`src/rtl/ifu_pkg.sv`:
```
// Shared IFU definitions: next-PC select encodings and the default fetch base.
package ifu_pkg;

    localparam logic [31:0] PC_BASE_DEFAULT = 32'h0000_3000;

    typedef enum logic [1:0] {
        NPC_PC4    = 2'd0,
        NPC_BRANCH = 2'd1,
        NPC_JUMP   = 2'd2,
        NPC_JREG   = 2'd3
    } npc_op_e;

endpackage

```
`src/rtl/ifu_if.sv`:
```
// IFU bus: instruction-memory port, ID control inputs and IF/ID outputs.
// exc_adel_d exists only when IFU_ADEL_EXC_EN is defined.
interface ifu_if #(parameter int IM_AW = 11);
    import ifu_pkg::*;

    logic             stall;
    logic [IM_AW-1:0] im_addr;
    logic [31:0]      im_ins;
    npc_op_e          npc_op;
    logic             cmp_true;
    logic [31:0]      rs_data;
    logic [31:0]      instr_d;
    logic [31:0]      pc_d;
    logic [31:0]      pc8_d;
`ifdef IFU_ADEL_EXC_EN
    logic             exc_adel_d;
`endif

    modport master (
        input  stall, im_ins, npc_op, cmp_true, rs_data,
`ifdef IFU_ADEL_EXC_EN
        output exc_adel_d,
`endif
        output im_addr, instr_d, pc_d, pc8_d
    );

    modport slave (
        output stall, im_ins, npc_op, cmp_true, rs_data,
`ifdef IFU_ADEL_EXC_EN
        input  exc_adel_d,
`endif
        input  im_addr, instr_d, pc_d, pc8_d
    );

endinterface

```
`src/rtl/ifu_npc.sv`:
```
// Combinational next-PC selection; branch and jump targets are formed from
// the instruction currently in ID, so the IF-stage fetch becomes the delay slot.
module ifu_npc
    import ifu_pkg::*;
(
    input  logic [31:0] i_pc,
    input  logic [31:0] i_pc_d,
    input  logic [25:0] i_instr_idx,
    input  npc_op_e     i_npc_op,
    input  logic        i_cmp_true,
    input  logic [31:0] i_rs_data,
    output logic [31:0] o_npc
);

    logic [31:0] w_pc4;
    logic [31:0] w_br_off;
    logic [31:0] w_br_tgt;
    logic [31:0] w_j_tgt;

    assign w_pc4    = i_pc + 32'd4;
    assign w_br_off = {{14{i_instr_idx[15]}}, i_instr_idx[15:0], 2'b00};
    assign w_br_tgt = i_pc_d + 32'd4 + w_br_off;
    assign w_j_tgt  = {i_pc_d[31:28], i_instr_idx, 2'b00};

    always_comb begin
        o_npc = w_pc4;
        case (i_npc_op)
            NPC_PC4:    o_npc = w_pc4;
            NPC_BRANCH: o_npc = i_cmp_true ? w_br_tgt : w_pc4;
            NPC_JUMP:   o_npc = w_j_tgt;
            NPC_JREG:   o_npc = i_rs_data;
            default:    o_npc = w_pc4;
        endcase
    end

endmodule

```
`src/rtl/ifu.sv`:
```
// Instruction fetch unit: PC register, IF/ID pipeline register and next-PC mux.
// Define IFU_ADEL_EXC_EN to flag misaligned/out-of-range fetches on exc_adel_d.
module ifu
    import ifu_pkg::*;
#(
    parameter logic [31:0] PC_BASE = PC_BASE_DEFAULT,
    parameter int          IM_AW   = 11
) (
    input  logic   clk,
    input  logic   reset,
    ifu_if.master  bus
);

    logic [31:0] r_pc;
    logic [31:0] r_instr_d;
    logic [31:0] r_pc_d;
    logic [31:0] w_npc;
    logic [31:0] w_fetch;

    // Offsets below PC_BASE wrap to large values and simply alias in the index.
    assign bus.im_addr = IM_AW'((r_pc - PC_BASE) >> 2);
    assign bus.instr_d = r_instr_d;
    assign bus.pc_d    = r_pc_d;
    assign bus.pc8_d   = r_pc_d + 32'd8;

    ifu_npc u_npc (
        .i_pc        (r_pc),
        .i_pc_d      (r_pc_d),
        .i_instr_idx (r_instr_d[25:0]),
        .i_npc_op    (bus.npc_op),
        .i_cmp_true  (bus.cmp_true),
        .i_rs_data   (bus.rs_data),
        .o_npc       (w_npc)
    );

`ifdef IFU_ADEL_EXC_EN
    logic [31:0] w_hi;
    logic        w_adel;
    logic        r_exc_adel_d;

    // Anything at or above 4*2^IM_AW bytes from the base (or below it) is outside the memory.
    assign w_hi    = (r_pc - PC_BASE) >> (IM_AW + 2);
    assign w_adel  = (r_pc[1:0] != 2'b00) || (w_hi != 32'd0);
    assign w_fetch = w_adel ? 32'd0 : bus.im_ins;
    assign bus.exc_adel_d = r_exc_adel_d;

    always_ff @(posedge clk or posedge reset) begin
        if (reset) begin
            r_exc_adel_d <= 1'b0;
        end else if (!bus.stall) begin
            r_exc_adel_d <= w_adel;
        end
    end
`else
    assign w_fetch = bus.im_ins;
`endif

    always_ff @(posedge clk or posedge reset) begin
        if (reset) begin
            r_pc      <= PC_BASE;
            r_instr_d <= 32'd0;
            r_pc_d    <= PC_BASE;
        end else if (!bus.stall) begin
            r_pc      <= w_npc;
            r_instr_d <= w_fetch;
            r_pc_d    <= r_pc;
        end
    end

endmodule

```
`src/flat_wrapper.sv`:
```
// flat-port wrapper written by rule: the top's interface ports become plain ports
module ifu_flat import ifu_pkg::*;
#(
    parameter logic [31:0] PC_BASE = PC_BASE_DEFAULT,
    parameter int          IM_AW   = 11
)
  (clk, reset, bus_stall, bus_im_ins, bus_npc_op, bus_cmp_true, bus_rs_data, bus_im_addr, bus_instr_d, bus_pc_d, bus_pc8_d);
  ifu_if #(.IM_AW(IM_AW)) bus_i ();
  input  logic clk;
  input  logic reset;
  input wire logic [$bits(bus_i.stall)-1:0] bus_stall;
  input wire logic [$bits(bus_i.im_ins)-1:0] bus_im_ins;
  input wire logic [$bits(bus_i.npc_op)-1:0] bus_npc_op;
  input wire logic [$bits(bus_i.cmp_true)-1:0] bus_cmp_true;
  input wire logic [$bits(bus_i.rs_data)-1:0] bus_rs_data;
  output wire logic [$bits(bus_i.im_addr)-1:0] bus_im_addr;
  output wire logic [$bits(bus_i.instr_d)-1:0] bus_instr_d;
  output wire logic [$bits(bus_i.pc_d)-1:0] bus_pc_d;
  output wire logic [$bits(bus_i.pc8_d)-1:0] bus_pc8_d;
  assign bus_i.stall = bus_stall;
  assign bus_i.im_ins = bus_im_ins;
  assign bus_i.npc_op = bus_npc_op;
  assign bus_i.cmp_true = bus_cmp_true;
  assign bus_i.rs_data = bus_rs_data;
  assign bus_im_addr = bus_i.im_addr;
  assign bus_instr_d = bus_i.instr_d;
  assign bus_pc_d = bus_i.pc_d;
  assign bus_pc8_d = bus_i.pc8_d;
  ifu #(.PC_BASE(PC_BASE), .IM_AW(IM_AW)) u_core (.clk(clk), .reset(reset), .bus(bus_i));
endmodule
```
`config.mk`:
```
export PLATFORM = ihp-sg13g2
export DESIGN_NAME = ifu_flat
export DESIGN_NICKNAME = d
export VERILOG_FILES = /design/src/rtl/ifu_pkg.sv /design/src/rtl/ifu_if.sv /design/src/rtl/ifu_npc.sv /design/src/rtl/ifu.sv /design/src/flat_wrapper.sv
export SDC_FILE = /design/constraint.sdc
export NUM_CORES = 1
export LEC_CHECK = 0
export ABC_AREA = 1
export ABC_CLOCK_PERIOD_IN_PS = 2500
export BUFFER_PORTS_ARGS = -buffer_cell sg13g2_buf_2
export CAP_MARGIN = 40
export CORE_ASPECT_RATIO = 0.9
export CORE_MARGIN = 22
export CORE_UTILIZATION = 50
export CTS_BUF_LIST = sg13g2_buf_16
export DETAILED_ROUTE_END_ITERATION = 12
export GPL_ROUTABILITY_DRIVEN = 0
export PLACE_DENSITY = 0.79
export SYNTH_ARGS = -nofsm -noshare
export SYNTH_HDL_FRONTEND = slang
export SYNTH_HIERARCHICAL = 1
export SYNTH_SLANG_ARGS = --single-unit
```
`constraint.sdc`:
```
create_clock -name clk -period 2.5 [get_ports clk]
set_input_delay 0 -clock clk [delete_from_list [all_inputs] [get_ports clk]]
set_output_delay 0 -clock clk [all_outputs]
set_load 0.1 [all_outputs]
```
# [After elaboration in Yosys (flattened, before gate mapping)]
# Cells that the tools add are included.
[word_totals] register_bits=96 input_bits=70
[op_classes] addsub=5 n_eq_ne=3 mux=2 reduce_logical=1
[op_table] operator="$pmux 32 s4" count=1
[op_table] operator="$add 32x3->32 const B" count=2
[op_table] operator="$add 32x32->32" count=1
[op_table] operator="$add 32x4->32 const B" count=1
[op_table] operator="$mux 32" count=1
[op_table] operator="$sub 13x13->13 const B" count=1
[op_table] operator="$eq 2x2->1 const B" count=2
[op_table] operator="$eq 2x1->1 const B" count=1
[op_table] operator="$logic_not 2->1" count=1

# [Logic depth before layout (Yosys ltp)]
[logic_depth] word_depth=4 mapped_depth=36 ltp_nobuf=36

# [Modules after synthesis]
# The synthesis kept the hierarchy.
[by_module_without_submodules] mod="ifu" instances=1 cells_each=398 area_each_um2=7524.3 seq_area_each_um2=4702.9
[by_module_without_submodules] mod="ifu_npc" instances=1 cells_each=472 area_each_um2=4388.6 seq_area_each_um2=0.0

# [Worst setup path before layout]
# No wires, ideal clock.
[synth_path] kind="register -> output" from="register u_core.r_pc_d[4] (netlist: u_core/bus.pc_d[4])" to="output port bus_pc8_d[28]" arrival_ps=3002 slack_ps=-502 path_stages_with_launch=12 path_buffers=0 cell_sequence="dfrbpq_1 > nand2_2 > nor3_2 > nand4_1 > nor3_2 > nand4_1 > nor3_2 > nand4_1 > nor3_2 > nand4_1 > nor3_2 > xor2_1"
[synth_via] elab_chain_cells=1
[synth_rtl] item="start: declaration" line="ifu.sv:16" rtl="logic [31:0] r_pc_d;"
[synth_rtl] item="start signal: assignment" line="ifu.sv:66" rtl="r_pc_d <= r_pc;"
[synth_rtl] item="$add 32x4->32" line="ifu.sv:24" rtl="assign bus.pc8_d = r_pc_d + 32'd8;"
[synth_rtl] item="end: declaration" line="flat_wrapper.sv:19" rtl="output wire logic [$bits(bus_i.pc8_d)-1:0] bus_pc8_d;"
# No other way between the ends.

# [Worst setup path in the final report]
[layout_path] from="register u_core.r_pc[3]" to="register u_core.r_pc[31]"
[layout_via] elab_chain_cells=3
[layout_rtl] item="start: declaration" line="ifu.sv:14" rtl="logic [31:0] r_pc;"
[layout_rtl] item="start signal: assignment" line="ifu.sv:64" rtl="r_pc <= w_npc;"
[layout_rtl] item="$add 32x3->32 (*)" line="ifu_npc.sv:20" rtl="assign w_pc4 = i_pc + 32'd4;"
[layout_rtl] item="$mux 32" line="ifu_npc.sv:29" rtl="NPC_BRANCH: o_npc = i_cmp_true ? w_br_tgt : w_pc4;"
[layout_rtl] item="$pmux 32 s4 (*)" line="ifu_npc.sv:27" rtl="case (i_npc_op)"
[layout_rtl] item="via u_core.w_npc[31]" line="ifu.sv:17" rtl="logic [31:0] w_npc;"
# Mark *: on every way through the listed nets, which the timed path passes. The rest lies on a longest branch.
# A chain may end at the register's enable or synchronous reset.

==> impl_metrics.toml <==
[worst_hold_path]
hp-class = "input pin to flip-flop"

[timing]
fmax_mhz = 365
worst_slack_ns = -0.242
tns_ns = -1.06
maxSlewViolCount = 0
rsz0062_at_grt = "yes"
tightest_slew_ns = 0.425
setup_viol = 8
hold_viol = 0
fin_crit_sh_pct = 110
drv_fanout = 1
clock_skew_ns = 0.00651
fin_crit_ns = 2.74
maxSlewHeadroom_pct = 83.0

[place]
hpwl_mm = 23.4
post-place-ws_ns = -0.131
place_area_um2 = 14400
portBuffers = 176

[synthesis]
synth_top_cell_by_area = "dfrbpq_1"
syn-mean-instance-area_um2 = 13.7
synth_cells = 870
synth.top_cell.area_share_pct = 39.5
netlist_top_cells_area = "dfrbpq_1 (39%), nand2_1 (7.6%), o21ai_1 (6.6%)"
synth_nets = 940
synth.yosys.seq_area_share_pct = 39.5
ys_warn_count = 5
synthMuxAreaShare_pct = 5.03
synth_comb_area_leader = "simple AND/OR/NAND/NOR gates"
ys_ff_latch = 96
ys_types = 27
syn-cell-area_um2 = 11900
synth-simple-area-share_pct = 23.3
synth_compound_area_share_pct = 14.9
synthXorXnorAreaFrac_pct = 9.75

[layout]
synthToLayoutAreaGrowth_pct = 38.9
utilization_pct = 71.0
final_cell_mix = "buf_2 (181), buf_1 (168), nand2_1 (104), inv_1 (93), dfrbpq_1 (91)"
drive_above_1_share_pct = 24.6
fillers = 1060
num_antenna_cells = 0
fin_nets = 1314
final_common_cell = "buf_2"
final_cell_area_um2 = 16500

[detailed_routing]
metal2_length_mm = 16.7
vias = 7301
firstDrtPassIters = 5
remaining_drc_errors = 0
wl_metal4_mm = 1.69
wl_metal3_mm = 13.9
post_drt_wl_per_cell_um = 26.1
ant_nets = 0
totalWireLength_mm = 32.4
vias_per_cell = 5.88
first_iter_violations = 477

[critical_path]
slowest_delay_ns = 0.18
startpoint_type = "flip-flop"
cp.arrival_ns = 2.83
cp.required_ns = 2.59
slowest_stage = "dfrbpq_1"
path_class = "flip-flop to flip-flop"
crit_top_cell = "nand2_2"
cp_max_fo = 3
worstSetupEndpointType = "flip-flop"

[run_status]
status = "finished with violations"
violations = "fanout limit, setup timing"

[power_and_ir_drop]
power_density_nw_per_um2 = 386
peakVddDrop_mv = 10.6
design_power_total_mw = 6.39
leakage_nw = 561

[clock_network]
clk_path_buf_depth = 2
cts_root_buf = "buf_16"
cts_tree = "built"
clk_latency_ns = 0.22
cts.sinks = 96
clk_pin_slew_ns = 0.03
cts_buffers = 17
cts_max_level = 4

[floorplanning]
io_pins = 177
die_x_um = 207
rows = 38
dieArea_um2 = 39400
die_h_um = 190
initial_core_util_pct = 51.1
core-area_um2 = 23300
num_tap_cells = 0

[global_routing]
overflow = 0
first_global_vias = 7359
grt_use_total_pct = 11.0
grt_max_degree = 17
grt_pass1_wl_mm = 49.7
antenna_found_initial = 0

[job]
cap_violations = 0
## worst paths after layout
kind / from / to / slack (ns) / cells past startpoint
hold / removal: bus_rs_data[1] / u_core/r_pc[1]$_DFFE_PP0N_ / 0.06 / 5
setup / recovery: u_core/r_pc[3]$_DFFE_PP0N_ / u_core/r_pc[31]$_DFFE_PP0N_ / -0.24 / 36
max in group asynchronous: reset / u_core/bus.instr_d[29]$_DFFE_PP0N_ / 1.65 / 5
hold reg to reg: u_core/r_pc[13]$_DFFE_PP1N_ / u_core/r_pc[13]$_DFFE_PP1N_ / 0.30 / 2
min in group asynchronous: reset / u_core/bus.pc_d[19]$_DFFE_PP0N_ / 0.16 / 2
setup reg to reg: u_core/r_pc[3]$_DFFE_PP0N_ / u_core/r_pc[31]$_DFFE_PP0N_ / -0.24 / 36
## cells by family after synthesis
| group | count (synthesis) |
|---|---|
| XOR/XNOR | 80 |
| multiplexers | 33 |
| AND/OR/NAND/NOR | 335 |
| flip-flops | 96 |
| AO/OA/AOI/OAI | 180 |
| buffers and inverters | 146 |
## critical path: cells and delay by family (launching register included)
family | cells | cell delay, ns
buffers and inverters | 3 | 0.16
AO/OA/AOI/OAI | 3 | 0.21
AND/OR/NAND/NOR | 30 | 2.06
flip-flops | 1 | 0.18
## Yosys cell counts
cell      instances
xnor2_1          48
inv_1            99
xor2_1           32
o21ai_1          87
buf_2             2
nand2b_1          7
a21oi_2           1
a21oi_1          57
nor3_1           24
nand4_1           5
buf_1            43
nand2_2          16
nor2_2            2
and2_1            4
mux2_1           33
a221oi_1         19
nor4_1            1
a22oi_1          11
nor2_1           87
dfrbpq_1         96
nor2b_2          12
inv_4             2
nand2_1         124
nor2b_1          13
a21o_1            5
nor3_2            5
nand3_1          35
## layer usage
metal | part of all wire (%) | vias to the layer above | track usage [%]
Metal5 | 0.099 | - | 0
Metal4 | 5.2 | 6 | 0.371
Metal3 | 43 | 283 | 16.9
Metal2 | 52 | 3316 | 27.8
Metal1 | - | 3696 | -
## registers in the layout, summed over array words and instances, names as in the netlist
signal and flops:
u_core/bus.pc_d 32, u_core/r_pc 32, u_core/bus.instr_d 32
## cell type report
type                       instances  area (µm²)  share of cell area (%)
timing repair buffer             400        3980                    24.1
multi-input combinational        628        6510                    39.3
clock buffer                      17         771                    4.66
inverter                         101         575                    3.48
sequential                        96        4710                    28.5
## power breakdown
group | switching, mW | internal, mW
registers | 0.164 | 2.32
clock network | 0.468 | 0.980
logic | 1.69 | 0.764
total | 2.32 | 4.07
## timing repair
item                                    CTS  global route
hold endpoints to repair                 33             0
setup buffers                            88            15
gates cloned                              0             0
endpoints found under the setup margin   15            26
gates resized for setup                  37            35
hold buffers                             33             0
pin swaps                                24            27
## metrics by stage
step                std cells  hold WS [ns]
floorplan                 870         0.131
global placement         1125         0.191
detailed placement       1125         0.193
CTS                      1260        0.0245
global route             1242        0.0558
finish                   1242        0.0617
Power figures use the tool's default switching activity.
